File: src/rtl/fetch_if.sv
// fetch_if: decode/branch/imem signals between fetch_unit (master) and its environment (slave).
interface fetch_if #(parameter int ADDRESS_WIDTH = 6);
   logic                     stall;
   logic                     redirect_valid;
   logic [ADDRESS_WIDTH:0]   redirect_pc;
   logic                     imem_req;
   logic [ADDRESS_WIDTH:0]   imem_addr;
   logic [31:0]              imem_rdata;
   logic [31:0]              instr;
   logic [ADDRESS_WIDTH:0]   instr_pc;
   logic                     instr_valid;
   logic                     halted;
   modport master (
      input  stall, redirect_valid, redirect_pc, imem_rdata,
      output imem_req, imem_addr, instr, instr_pc, instr_valid, halted
   );
   modport slave (
      output stall, redirect_valid, redirect_pc, imem_rdata,
      input  imem_req, imem_addr, instr, instr_pc, instr_valid, halted
   );
endinterface

File: src/rtl/fetch_unit.sv
// fetch_unit: PC owner issuing 1-cycle-latency imem reads, with a 1-entry skid under stall and redirect flush.
// Defining FETCH_HALT_EN adds a HALT state entered when opcode 6'b111111 is presented.
module fetch_unit #(
   parameter int                     ADDRESS_WIDTH = 6,
   parameter logic [ADDRESS_WIDTH:0] RESET_PC      = '0
) (
   input logic      clk,
   input logic      rst,
   fetch_if.master  bus
);
   localparam int PW = ADDRESS_WIDTH + 1;
`ifdef FETCH_HALT_EN
   typedef enum logic [1:0] {BOOT, RUN, HALT} state_t;
`else
   typedef enum logic {BOOT, RUN} state_t;
`endif
   state_t        state_q, state_d;
   logic [PW-1:0] pc_q, pc_d, tag_q, tag_d, ipc_q, ipc_d, skid_pc_q, skid_pc_d;
   logic [31:0]   instr_q, instr_d, skid_q, skid_d;
   logic          ival_q, ival_d, skid_v_q, skid_v_d, infl_q, infl_d, req;

   assign req = state_q == RUN && !bus.stall && !bus.redirect_valid;

   always_ff @(posedge clk or posedge rst) begin
      if (rst) begin
         state_q   <= BOOT;
         pc_q      <= RESET_PC;
         tag_q     <= '0;
         ipc_q     <= '0;
         skid_pc_q <= '0;
         instr_q   <= '0;
         skid_q    <= '0;
         ival_q    <= 1'b0;
         skid_v_q  <= 1'b0;
         infl_q    <= 1'b0;
      end else begin
         state_q   <= state_d;
         pc_q      <= pc_d;
         tag_q     <= tag_d;
         ipc_q     <= ipc_d;
         skid_pc_q <= skid_pc_d;
         instr_q   <= instr_d;
         skid_q    <= skid_d;
         ival_q    <= ival_d;
         skid_v_q  <= skid_v_d;
         infl_q    <= infl_d;
      end
   end

   always_comb begin
      state_d   = state_q == BOOT ? RUN : state_q;
      pc_d      = req ? pc_q + PW'(1) : pc_q;
      tag_d     = req ? pc_q : tag_q;
      infl_d    = req;
      instr_d   = instr_q;
      ipc_d     = ipc_q;
      ival_d    = ival_q;
      skid_d    = skid_q;
      skid_pc_d = skid_pc_q;
      skid_v_d  = skid_v_q;
      if (bus.redirect_valid) begin
         state_d  = RUN;
         pc_d     = bus.redirect_pc;
         ival_d   = 1'b0;
         skid_v_d = 1'b0;
         infl_d   = 1'b0;
      end
`ifdef FETCH_HALT_EN
      // Halt edge and HALT itself: any fetched-ahead data is dropped, halt instr held only while stalled
      else if (state_q == HALT || (state_q == RUN && ival_q && instr_q[31:26] == 6'h3f)) begin
         state_d  = HALT;
         skid_v_d = 1'b0;
         ival_d   = bus.stall ? ival_q : 1'b0;
      end
`endif
      else if (bus.stall) begin
         skid_d    = infl_q ? bus.imem_rdata : skid_q;
         skid_pc_d = infl_q ? tag_q : skid_pc_q;
         skid_v_d  = skid_v_q | infl_q;
      end else if (skid_v_q) begin
         instr_d  = skid_q;
         ipc_d    = skid_pc_q;
         ival_d   = 1'b1;
         skid_v_d = 1'b0;
      end else begin
         instr_d = infl_q ? bus.imem_rdata : instr_q;
         ipc_d   = infl_q ? tag_q : ipc_q;
         ival_d  = infl_q;
      end
   end

   assign bus.imem_req    = req;
   assign bus.imem_addr   = pc_q;
   assign bus.instr       = instr_q;
   assign bus.instr_pc    = ipc_q;
   assign bus.instr_valid = ival_q;
`ifdef FETCH_HALT_EN
   assign bus.halted = state_q == HALT;
`else
   assign bus.halted = 1'b0;
`endif
endmodule

File: src/flat_wrapper.sv
// flat-port wrapper written by rule: the top's interface ports become plain ports
module fetch_unit_flat 
#(
   parameter int                     ADDRESS_WIDTH = 6,
   parameter logic [ADDRESS_WIDTH:0] RESET_PC      = '0
)
  (clk, rst, bus_stall, bus_redirect_valid, bus_redirect_pc, bus_imem_rdata, bus_imem_req, bus_imem_addr, bus_instr, bus_instr_pc, bus_instr_valid, bus_halted);
  fetch_if #(.ADDRESS_WIDTH(ADDRESS_WIDTH)) bus_i ();
  input logic clk;
  input logic rst;
  input wire logic [$bits(bus_i.stall)-1:0] bus_stall;
  input wire logic [$bits(bus_i.redirect_valid)-1:0] bus_redirect_valid;
  input wire logic [$bits(bus_i.redirect_pc)-1:0] bus_redirect_pc;
  input wire logic [$bits(bus_i.imem_rdata)-1:0] bus_imem_rdata;
  output wire logic [$bits(bus_i.imem_req)-1:0] bus_imem_req;
  output wire logic [$bits(bus_i.imem_addr)-1:0] bus_imem_addr;
  output wire logic [$bits(bus_i.instr)-1:0] bus_instr;
  output wire logic [$bits(bus_i.instr_pc)-1:0] bus_instr_pc;
  output wire logic [$bits(bus_i.instr_valid)-1:0] bus_instr_valid;
  output wire logic [$bits(bus_i.halted)-1:0] bus_halted;
  assign bus_i.stall = bus_stall;
  assign bus_i.redirect_valid = bus_redirect_valid;
  assign bus_i.redirect_pc = bus_redirect_pc;
  assign bus_i.imem_rdata = bus_imem_rdata;
  assign bus_imem_req = bus_i.imem_req;
  assign bus_imem_addr = bus_i.imem_addr;
  assign bus_instr = bus_i.instr;
  assign bus_instr_pc = bus_i.instr_pc;
  assign bus_instr_valid = bus_i.instr_valid;
  assign bus_halted = bus_i.halted;
  fetch_unit #(.ADDRESS_WIDTH(ADDRESS_WIDTH), .RESET_PC(RESET_PC)) u_core (.clk(clk), .rst(rst), .bus(bus_i));
endmodule
File: config.mk
export PLATFORM = ihp-sg13g2
export DESIGN_NAME = fetch_unit_flat
export DESIGN_NICKNAME = d
export VERILOG_FILES = /design/src/rtl/fetch_if.sv /design/src/rtl/fetch_unit.sv /design/src/flat_wrapper.sv
export SDC_FILE = /design/constraint.sdc
export NUM_CORES = 1
export LEC_CHECK = 0
export BUFFER_PORTS_ARGS = -buffer_cell sg13g2_buf_2
export CAP_MARGIN = 15
export CORE_MARGIN = 30
export CORE_UTILIZATION = 59
export CTS_CLUSTER_DIAMETER = 40
export DETAILED_ROUTE_END_ITERATION = 8
export PLACE_DENSITY = 0.92
export SLEW_MARGIN = 20
export SYNTH_ARGS = -nofsm -noshare
export SYNTH_HDL_FRONTEND = slang
export SYNTH_SLANG_ARGS = --single-unit
File: constraint.sdc
create_clock -name clk -period 5.8 [get_ports clk]
set_clock_uncertainty 0.2 [all_clocks]
set_input_delay 1.16 -clock clk [delete_from_list [all_inputs] [get_ports clk]]
set_output_delay 1.16 -clock clk [all_outputs]
set_load 0.02 [all_outputs]
==> flow_summary_export.csv, run 1 <==
group,metric,value,unit
min_path,worstHoldPathType,"reg2reg",
worst_setup_path,crit_path_frequent_cell,"sg13g2_buf_2",
placed_design,post_dp_cell_area,8450,µm²
min_path,holdCritStartpoint,"u_core.bus.instr[28]$_DFFE_PP0P_",
worst_setup_path,cpMaxStageDelayCell,"sg13g2_buf_1",
finish,antenna-diode-count,0,
power_and_ir_drop,total_power,1.75,mW
synth,postSynthRegisterBits,96,
worst_setup_path,critical_path.max_fanout,7,
clock_tree,postCtsSetupBuffers,0,
worst_setup_path,critical_path.startpoint_type,"input pin",
routing,routed_wire_length_per_instance,29.4,µm
grt,grt.overflow.total,0,
synth,syn_nets,407,
timing,fmaxAchievable,340,MHz
routing,vias_per_cell,6.22,
clock_tree,cts_resized,0,
worst_setup_path,r2r_end,"u_core.bus.instr[16]$_DFFE_PP0P_",
timing,hold_viol_final,0,
timing,setup_slack,2.86,ns
timing,worst_hold_slack,0.104,ns
routing,starting_drt_drc_count,144,
outcome,violated_checks,"fanout limit",
grt,pin_count_of_the_biggest_net_entering_global_routing,17,
die,tap-cell-count,0,
placed_design,post-place-ws,2.86,ns
routing,metal3WireLength,5940,µm
clock_tree,postCtsHoldBufs,0,
die,die_width,173,µm
finish,final_layout_size_suffix_gt1_share,22.5,%
worst_setup_path,critical_path.top_delay_family,"buffers and inverters",
run,timing.max_cap.violations,0,
timing,layout_min_cycle_time,2.94,ns
power_and_ir_drop,worst_ir_drop_vdd,1.98,mV
timing,timing.final.max_slew_violations,0,
die,die_height,173,µm
placed_design,detailedPlacementHpwl,11300,µm
routing,drt-metal2-wl,8330,µm
worst_setup_path,required,4.44,ns
worst_setup_path,timing.reg2reg.setup_slack,3.89,ns
routing,drtPass1Iterations,4,
finish,final_nets,538,
synth,syn_inst,364,
clock_tree,cts_made_buffers,17,
min_path,cell_depth_of_the_worst_min_delay_path,2,
clock_tree,cts.clk_slew.worst_paths,0.03,ns
timing,setup-violations-final,0,
synth,synth_area,7580,µm²
clock_tree,clock_latency_on_the_worst_skew_pair,0.34,ns
synth,yosysSeqAreaShare,62.0,%
finish,synthToLayoutAreaGrowth,16.6,%
outcome,status,"finished, violations left",
placed_design,place_congestion,0.532,
grt,first_global_vias,3130,
min_path,whs_endpoint,"u_core.bus.instr[28]$_DFFE_PP0P_",
timing,fanout_violations,1,
timing,rsz_0062_raised_after_global_routing,"false",
worst_setup_path,path_class,"in2out",
power_and_ir_drop,power_density,198,nW/µm²
die,ios,92,
worst_setup_path,ff2ff_path_depth,8,
worst_setup_path,crit_chain,"buf_2 -> buf_1 -> nor2_2 -> buf_2",
routing,vias,3067,
finish,layout.core_utilization,71.5,%
die,design.die.area,30100,µm²
placed_design,place.port_buffers,90,
worst_setup_path,critical_path.n_buffers_inverters,3,
clock_tree,tritoncts_clock_tree,"built",
grt,wire_length_of_the_first_global_routing_pass,22200,µm
finish,layoutNonFillerInstCount,493,
placed_design,place.detailed.instances,476,
synth,synth_warnings,1,
worst_setup_path,path_depth,4,
worst_setup_path,source_of_the_worst_register_to_register_timing_path,"u_core.skid_v_q$_DFF_PP0_",
finish,design_area,8840,µm²
routing,routed-wl-metal4,220,µm
routing,route.detailed.drc,0,
power_and_ir_drop,cellLeakagePower,291,nW
die,core,12400,µm²
timing,min_period_over_period,50.7,%
routing,ant_nets,0,
die,initial_utilization,61.3,%
worst_setup_path,max_stage_delay,0.17,ns
clock_tree,htree_num_levels,4,
clock_tree,clock_path_buffers,2,
clock_tree,tritoncts_num_sinks,96,
synth,post_synth.cell_area_avg,20.8,µm²
timing,slew_headroom,84.8,%
timing,timing.setup.tns,0,ns
synth,synth_cell_types,24,
die,row_count,29,
routing,drt_wl_total,14500,µm
worst_setup_path,crit_arrival,1.58,ns
clock_tree,cts.root.buffer_cell,"sg13g2_buf_4",
worst_setup_path,cp-end-kind,"output pin",
timing,timing_worst_slew_pin_value,0.380,ns
grt,gr-usage-all-layers,6.51,%
grt,antenna_violations_before_repair,0,
where the power goes:
part	total (mW)	switching (mW)	internal [mW]
Clock	0.360	0.152	0.208
Combinational	0.249	0.131	0.118
Sequential	1.14	0.0553	1.08
Total	1.75	0.338	1.41
final cells by class:
type	count	area [µm²]
clock buffer	17	392
fill	501	3530
multi-input combinational	239	2560
tie	2	14.5
inverter	2	10.9
timing repair buffer	137	1160
sequential	96	4700
tightest hold or removal path: cells and delay by family, from the launching register on:
kind	cells	cell delay, ns
compound gates	1	0.03
flops	1	0.18
simple gates	1	0.06
metal layers:
metal,global-route usage (%),vias to the layer above,part of all wire [%]
Metal1,-,1572,-
Metal2,17.7,1447,57
Metal3,9.30,48,41
Metal5,0,-,0
Metal4,0,0,1.5
Yosys cell counts:
cell type	number	area share [%]
sg13g2_nand4_1	2	0.29
sg13g2_xnor2_1	3	0.57
sg13g2_tielo	1	0.096
sg13g2_nand3_1	1	0.12
sg13g2_inv_1	2	0.14
sg13g2_a21o_1	1	0.17
sg13g2_a21oi_1	78	9.3
sg13g2_buf_4	4	0.77
sg13g2_buf_1	9	0.86
sg13g2_nand2_1	8	0.77
sg13g2_nor2_1	41	3.9
sg13g2_nor2b_2	2	0.34
sg13g2_buf_2	8	0.96
sg13g2_nor3_1	3	0.36
sg13g2_buf_8	4	1.2
sg13g2_dfrbpq_1	96	62
sg13g2_mux2_1	47	11
sg13g2_tiehi	1	0.096
sg13g2_nor2_2	1	0.14
sg13g2_o21ai_1	6	0.72
sg13g2_nand2b_1	1	0.12
sg13g2_nand2_2	1	0.14
sg13g2_nor2b_1	40	4.8
sg13g2_xor2_1	4	0.77
registers in the layout (all words and copies together), names as in the netlist:
register / cells
u_core.skid_v_q: 1
u_core.tag_q: 7
u_core.bus.instr: 32
u_core.bus.imem_addr: 7
u_core.state_q: 1
u_core.skid_pc_q: 7
u_core.bus.instr_pc: 7
u_core.infl_q: 1
u_core.skid_q: 32
u_core.bus.instr_valid: 1
kinds of logic after synthesis:
group	Yosys count	share of synthesized area (%)
buffers and inverters	27	3.97
AOI/OAI and AO/OA	85	10.2
and+or+nand+nor	100	11.0
DFF	96	62.0
xor gates and xnor gates	7	1.34
other	2	0.191
muxes	47	11.2
worst max path at each step:
stage | startpoint | endpoint | slack, ns
2_1_floorplan | rst | u_core.bus.imem_addr[0]$_DFFE_PP0P_ | 2.58
3_3_place_gp | bus_stall | bus_imem_req | 2.89
3_5_place_dp | bus_redirect_valid | u_core.bus.instr[16]$_DFFE_PP0P_ | 2.86
4_1_cts | bus_stall | bus_imem_req | 2.86
5_1_grt | bus_stall | bus_imem_req | 2.83
6_report | bus_redirect_valid | bus_imem_req | 2.86
cells in the final DEF (no fill, tap or decap), types with 6 or more instances in the layout:
| master | synthesis | final |
|---|---|---|
| sg13g2_o21ai_1 | 6 | 6 |
| sg13g2_nor2_1 | 41 | 41 |
| sg13g2_buf_1 | 9 | 47 |
| sg13g2_buf_8 | 4 | 16 |
| sg13g2_dfrbpq_1 | 96 | 96 |
| sg13g2_a21oi_1 | 78 | 78 |
| sg13g2_nor2b_1 | 40 | 40 |
| sg13g2_nand2_1 | 8 | 8 |
| sg13g2_mux2_1 | 47 | 47 |
| sg13g2_buf_2 | 8 | 90 |
No activity file was read; power rests on OpenSTA's default activity.
==> run 2, diff against run 1 <==
--- a/config.mk
+++ b/config.mk
@@ -8,10 +8,10 @@
 export BUFFER_PORTS_ARGS = -buffer_cell sg13g2_buf_2
 export CAP_MARGIN = 15
 export CORE_MARGIN = 30
-export CORE_UTILIZATION = 59
+export CORE_UTILIZATION = 55
 export CTS_CLUSTER_DIAMETER = 40
 export DETAILED_ROUTE_END_ITERATION = 8
-export PLACE_DENSITY = 0.92
+export PLACE_DENSITY = 0.87
 export SLEW_MARGIN = 20
 export SYNTH_ARGS = -nofsm -noshare
 export SYNTH_HDL_FRONTEND = slang
==> constraint.sdc (replaced) <==
create_clock -name clk -period 2.76 [get_ports clk]
set_clock_uncertainty 0.2 [all_clocks]
set_input_delay 0.552 -clock clk [delete_from_list [all_inputs] [get_ports clk]]
set_output_delay 0.552 -clock clk [all_outputs]
set_load 0.02 [all_outputs]
==> run 2 against run 1 <==
The flow still finishes with violations (fanout limit). Cell area up 0.35%. Flip-flop and latch count unchanged. Wire length down 2.1%. Sequential power grew 110%. Critical path type unchanged. Largest cell class unchanged. Largest power group unchanged.
==> flow_summary_export.csv, run 2 (synthesis results as in run 1) <==
group,metric,value,unit
die,initial_utilization,57.1,%
worst_setup_path,cpMaxStageDelayCell,"sg13g2_nand2b_1",
worst_setup_path,required,2.01,ns
timing,worst_hold_slack,0.102,ns
routing,starting_drt_drc_count,169,
worst_setup_path,crit_path_frequent_cell,"sg13g2_buf_2",
placed_design,place_congestion,0.525,
timing,fanout_violations,1,
clock_tree,cts.clk_slew.worst_paths,0.03,ns
finish,multiInputGateArea,2560,µm²
clock_tree,clock_path_buffers,2,
finish,synthToLayoutAreaGrowth,17.0,%
worst_setup_path,critical_path.top_delay_family,"simple AND/OR/NAND/NOR gates",
finish,antenna-diode-count,0,
timing,rsz_0062_raised_after_global_routing,"false",
grt,grt.overflow.total,0,
run,timing.max_cap.violations,0,
min_path,worstHoldPathType,"reg2reg",
worst_setup_path,crit_chain,"buf_2 -> nand2b_1 -> nor2_2 -> buf_2",
die,ios,92,
finish,layoutNonFillerInstCount,497,
finish,sequential_cell_area,4700,µm²
routing,drt_wl_total,14200,µm
timing,setup-violations-final,0,
grt,pin_count_of_the_biggest_net_entering_global_routing,17,
grt,antenna_violations_before_repair,0,
grt,gr-usage-all-layers,6.22,%
die,core,13300,µm²
placed_design,place.port_buffers,90,
timing,min_period_over_period,63.0,%
routing,ant_nets,0,
routing,drtPass1Iterations,8,
finish,final_nets,542,
worst_setup_path,cp-end-kind,"output pin",
worst_setup_path,crit_arrival,0.99,ns
power_and_ir_drop,worst_ir_drop_vdd,3.73,mV
die,tap-cell-count,0,
die,design.die.area,31500,µm²
timing,fmaxAchievable,575,MHz
die,row_count,30,
clock_tree,postCtsSetupBuffers,0,
timing,slew_headroom,82.6,%
routing,vias,2980,
power_and_ir_drop,power_density,413,nW/µm²
timing,timing_worst_slew_pin_value,0.435,ns
clock_tree,tritoncts_clock_tree,"built",
finish,layout.core_utilization,66.8,%
grt,wire_length_of_the_first_global_routing_pass,21900,µm
clock_tree,cts_resized,0,
die,die_width,177,µm
timing,hold_viol_final,0,
clock_tree,clock_latency_on_the_worst_skew_pair,0.33,ns
grt,first_global_vias,3176,
worst_setup_path,critical_path.n_buffers_inverters,2,
finish,most_common_library_cell_in_the_layout_ignoring_fill_and_taps,"sg13g2_dfrbpq_1",
worst_setup_path,path_class,"in2out",
routing,routed_wire_length_per_instance,28.5,µm
placed_design,place.detailed.instances,480,
power_and_ir_drop,cellLeakagePower,337,nW
routing,route.detailed.drc,0,
outcome,status,"finished, violations left",
timing,timing.setup.tns,0,ns
placed_design,detailedPlacementHpwl,11300,µm
outcome,violated_checks,"fanout limit",
routing,vias_per_cell,6.00,
timing,layout_min_cycle_time,1.74,ns
clock_tree,cts_made_buffers,17,
clock_tree,cts.root.buffer_cell,"sg13g2_buf_4",
worst_setup_path,critical_path.max_fanout,4,
finish,final_layout_size_suffix_gt1_share,22.5,%
worst_setup_path,max_stage_delay,0.16,ns
timing,timing.final.max_slew_violations,0,
clock_tree,tritoncts_num_sinks,96,
worst_setup_path,critical_path.startpoint_type,"input pin",
clock_tree,htree_num_levels,4,
finish,filler_cells_inserted,610,
clock_tree,postCtsHoldBufs,0,
finish,final_cell_mix,"96 x sg13g2_dfrbpq_1, 91 x sg13g2_buf_2, 78 x sg13g2_a21oi_1, 50 x sg13g2_buf_1, 47 x sg13g2_mux2_1",
die,die_height,177,µm
==> run 2: changes by cell type in the layout (fill, tap and decap cells not counted) <==
cell          before  now
sg13g2_buf_2      90   91
sg13g2_buf_1      47   50
==> run 2: layout make-up <==
| cell class | count | area share (%) |
|---|---|---|
| Sequential cell | 96 | 53.0 |
| Multi-Input combinational cell | 239 | 28.9 |
| Timing Repair Buffer | 141 | 13.4 |
| Clock buffer | 17 | 4.42 |
| Tie cell | 2 | 0.164 |
| Inverter | 2 | 0.123 |
==> run 2: tightest hold or removal path, stage by stage, from the launching register on <==
cell and delay [ns]:
sg13g2_dfrbpq_1 0.18, sg13g2_nor2_1 0.06, sg13g2_a21oi_1 0.03
==> run 2: per-layer routing <==
layer / vias up / share of wire, % / global-route usage, % / routed length, µm
Metal4: 0 / 1.2 / 0 / 176
Metal2: 1368 / 56 / 16.0 / 7900
Metal1: 1575 / - / - / -
Metal5: - / 0 / 0 / 0
Metal3: 37 / 43 / 9.58 / 6100
==> run 2: final timing paths <==
path                                                   from                                 end  slack [ns]  depth (start not counted)
hold / removal             u_core.bus.instr[25]$_DFFE_PP0P_    u_core.bus.instr[25]$_DFFE_PP0P_        0.10                          2
setup reg to reg                  u_core.skid_v_q$_DFF_PP0_     u_core.bus.instr[8]$_DFFE_PP0P_        1.16                          8
hold reg to reg            u_core.bus.instr[25]$_DFFE_PP0P_    u_core.bus.instr[25]$_DFFE_PP0P_        0.10                          2
setup / recovery                                  bus_stall                        bus_imem_req        1.02                          4
max in group asynchronous                               rst  u_core.bus.instr_pc[6]$_DFFE_PP0P_        1.38                          5
min in group asynchronous                               rst        u_core.skid_q[4]$_DFFE_PP0P_        0.35                          2
==> run 2: report_power, final <==
group / switching [mW] / internal (mW)
clock: 0.312 / 0.437
sequential: 0.114 / 2.28
combinational: 0.270 / 0.248
==> run 2: per-stage QoR <==
stage	setup WS (ns)	power, mW	area [µm²]
2_1_floorplan	0.145	2.71	7580
3_3_place_gp	0.891	2.91	8480
3_5_place_dp	0.801	2.94	8480
4_1_cts	1.03	3.69	8870
5_1_grt	0.985	3.80	8870
6_report	1.02	3.66	8870
==> run 3, diff against run 2 <==
--- a/config.mk
+++ b/config.mk
@@ -5,13 +5,14 @@
 export SDC_FILE = /design/constraint.sdc
 export NUM_CORES = 1
 export LEC_CHECK = 0
+export ABC_AREA = 1
 export BUFFER_PORTS_ARGS = -buffer_cell sg13g2_buf_2
 export CAP_MARGIN = 15
 export CORE_MARGIN = 30
-export CORE_UTILIZATION = 55
+export CORE_UTILIZATION = 50
 export CTS_CLUSTER_DIAMETER = 40
 export DETAILED_ROUTE_END_ITERATION = 8
-export PLACE_DENSITY = 0.87
+export PLACE_DENSITY = 0.83
 export SLEW_MARGIN = 20
 export SYNTH_ARGS = -nofsm -noshare
 export SYNTH_HDL_FRONTEND = slang
==> constraint.sdc (replaced) <==
create_clock -name clk -period 1.52 [get_ports clk]
set_clock_uncertainty 0.2 [all_clocks]
set_input_delay 0.304 -clock clk [delete_from_list [all_inputs] [get_ports clk]]
set_output_delay 0.304 -clock clk [all_outputs]
set_load 0.02 [all_outputs]
==> run 3 against run 2 <==
The run still ends with fanout limit unresolved. Clock power increased by 84%. Sequential share of layout area decreased by 5.2 points. Power increased by 83%. Synthesized cell count increased by 18%. Flip-flop and latch count unchanged. Combinational power increased by 95%. Die area increased by 9.1%. Core utilization decreased by 3.7 points. Cell count increased by 22%. Critical path depth decreased by 1. Critical path type is now reg2out.
==> flow_summary_export.csv, run 3 <==
group,metric,value,unit
outcome,status,"finished, violations left",
outcome,violated_checks,"fanout limit",
synth,synth_area,7850,µm²
worst_setup_path,critical_path.max_fanout,7,
routing,ant_nets,0,
synth,syn_nets,472,
synth,synth_warnings,1,
worst_setup_path,cp-end-kind,"output pin",
clock_tree,clock_path_buffers,2,
timing,hold_viol_final,0,
clock_tree,tritoncts_num_sinks,96,
finish,synthToLayoutAreaGrowth,25.2,%
routing,vias,3338,
worst_setup_path,critical_path.startpoint_type,"register",
worst_setup_path,critical_path.n_buffers_inverters,2,
synth,yosysSeqAreaShare,59.9,%
routing,drt_wl_total,15300,µm
routing,drtPass1Iterations,4,
placed_design,place_congestion,0.525,
worst_setup_path,path_class,"reg2out",
timing,fanout_violations,1,
worst_setup_path,max_stage_delay,0.20,ns
synth,synth_top_area_cell,"sg13g2_dfrbpq_1",
die,tap-cell-count,0,
routing,routed-wl-metal4,224,µm
routing,drt-metal2-wl,8340,µm
die,die_width,185,µm
finish,antenna-diode-count,0,
worst_setup_path,timing.reg2reg.setup_slack,0.26,ns
die,core,15600,µm²
routing,starting_drt_drc_count,122,
routing,route.detailed.drc,0,
worst_setup_path,cpMaxStageDelayCell,"sg13g2_dfrbpq_1",
timing,rsz_0062_raised_after_global_routing,"false",
synth,syn_inst,429,
routing,routed_wire_length_per_instance,25.1,µm
finish,final_layout_size_suffix_gt1_share,21.2,%
routing,vias_per_cell,5.49,
clock_tree,cts.root.buffer_cell,"sg13g2_buf_4",
timing,min_period_over_period,87.6,%
synth,synth.top_cells.by_area,"sg13g2_dfrbpq_1 60%, sg13g2_o21ai_1 9.8%, sg13g2_nand2_1 9.3%, sg13g2_mux2_1 9.0%, sg13g2_inv_1 3.4%",
finish,final_nets,653,
synth,postSynthRegisterBits,96,
grt,gr-usage-all-layers,6.08,%
timing,timing.final.max_slew_violations,0,
grt,pin_count_of_the_biggest_net_entering_global_routing,17,
worst_setup_path,required,1.02,ns
timing,setup-violations-final,0,
die,die_height,185,µm
clock_tree,cts.clk_slew.worst_paths,0.04,ns
synth,most_common_cell_in_the_netlist,"sg13g2_nand2_1",
finish,most_common_library_cell_in_the_layout_ignoring_fill_and_taps,"sg13g2_buf_2",
timing,fmaxAchievable,751,MHz
run,timing.max_cap.violations,0,
clock_tree,tritoncts_clock_tree,"built",
clock_tree,clock_latency_on_the_worst_skew_pair,0.33,ns
synth,ys.flop_type,"sg13g2_dfrbpq_1",
clock_tree,cts_made_buffers,17,
routing,metal3WireLength,6700,µm
die,row_count,33,
synth,synth_cell_count_leaders,"101 x sg13g2_nand2_1, 96 x sg13g2_dfrbpq_1, 85 x sg13g2_o21ai_1",
placed_design,place.port_buffers,90,
worst_setup_path,critical_path.top_delay_family,"buffers and inverters",
grt,wire_length_of_the_first_global_routing_pass,23700,µm
power_and_ir_drop,power_density,682,nW/µm²
worst_setup_path,crit_chain,"nand2_2 -> inv_2 -> buf_2",
synth,synth_cell_types,21,
timing,worst_hold_slack,0.0200,ns
min_path,worstHoldPathType,"in2reg",
grt,grt.overflow.total,0,
grt,antenna_violations_before_repair,0,
power_and_ir_drop,worst_ir_drop_vdd,14.3,mV
power_and_ir_drop,cellLeakagePower,436,nW
clock_tree,htree_num_levels,4,
synth,synthDominantCellAreaShare,59.9,%
die,initial_utilization,50.4,%
timing,slew_headroom,89.6,%
grt,first_global_vias,3597,
worst_setup_path,crit_arrival,0.83,ns
timing,layout_min_cycle_time,1.33,ns
placed_design,detailedPlacementHpwl,11800,µm
finish,final_cell_mix,"103 x sg13g2_buf_2, 101 x sg13g2_nand2_1, 96 x sg13g2_dfrbpq_1, 85 x sg13g2_o21ai_1, 48 x sg13g2_inv_1",
die,design.die.area,34300,µm²
synth,post_synth.cell_area_avg,18.3,µm²
timing,timing_worst_slew_pin_value,0.260,ns
timing,timing.setup.tns,0,ns
die,ios,92,
run 3: changes by cell type in the layout (fill, tap and decap cells not counted), sizes merged, moves of 7 or more:
| cell | delta |
|---|---|
| a21oi | -74 |
| buf | +7 |
| nor2b | -41 |
| mux2 | -8 |
| inv | +48 |
| nor2 | -36 |
| nand3 | +11 |
| nand2 | +93 |
| dlygate4sd3 | +40 |
| o21ai | +79 |
run 3: final timing paths:
| check | from | end | depth (start not counted) |
|---|---|---|---|
| setup reg to reg | u_core.skid_v_q$_DFF_PP0_ | u_core.bus.instr[31]$_DFFE_PP0P_ | 6 |
| hold reg to reg | u_core.skid_pc_q[6]$_DFFE_PP0P_ | u_core.skid_pc_q[6]$_DFFE_PP0P_ | 2 |
| max in group asynchronous | rst | u_core.bus.imem_addr[1]$_DFFE_PP0P_ | 5 |
| min in group asynchronous | rst | u_core.bus.imem_addr[5]$_DFFE_PP0P_ | 3 |
| hold / removal | bus_stall | u_core.tag_q[6]$_DFFE_PP0P_ | 4 |
| setup / recovery | u_core.state_q$_DFF_PP0_ | bus_imem_req | 3 |
run 3: layout make-up:
cell class	count	area, µm²
clock buffer	17	392
sequential	96	4700
multi-input combinational	255	2490
timing repair buffer	188	1950
fill	742	5740
inverter	50	279
tie	2	14.5
run 3: power breakdown:
part           total (mW)  switching [mW]  internal (mW)
Combinational        1.01           0.524          0.483
Clock                1.38           0.591          0.793
Sequential           4.32           0.188           4.13
Total                6.71            1.30           5.40
run 3: tightest hold or removal path, cell delays in order:
cell and delay (ns):
sg13g2_buf_2 0.06, sg13g2_nor2_2 0.04, sg13g2_nand2_2 0.05, sg13g2_a21oi_1 0.06
run 3: through the flow:
stage               power, mW  std cells  setup WS, ns  util [%]  area [µm²]
floorplan                4.86        429         0.386         -        7850
global placement         5.26        551         0.221      56.4        8780
detailed placement       5.31        551         0.149      56.4        8780
CTS                      6.76        608         0.177      63.1        9830
global route             6.96        608         0.118      63.1        9830
finish                   6.71        608         0.188      63.1        9830
run 3: cell families (layout without fill, tap and decap cells):
| group | after synthesis | in the layout | share of synthesized area [%] |
|---|---|---|---|
| flops | 96 | 96 | 59.9 |
| buf+inv | 76 | 255 | 8.21 |
| compound gates | 92 | 92 | 10.7 |
| other cells | 2 | 2 | 0.185 |
| mux | 39 | 39 | 9.02 |
| simple gates | 124 | 124 | 12.0 |
run 3: what timing repair did:
action	CTS	global route
resized for setup	0	0
setup buffers	0	0
endpoints found under the hold margin	40	0
hold buffers	40	0
run 3: layer usage:
metal   track usage (%)  share of wire (%)  vias to the layer above
Metal5                0                  0                        -
Metal4                0                1.5                        0
Metal3             9.81                 44                       42
Metal2             15.1                 55                     1470
Metal1                -                  -                     1826
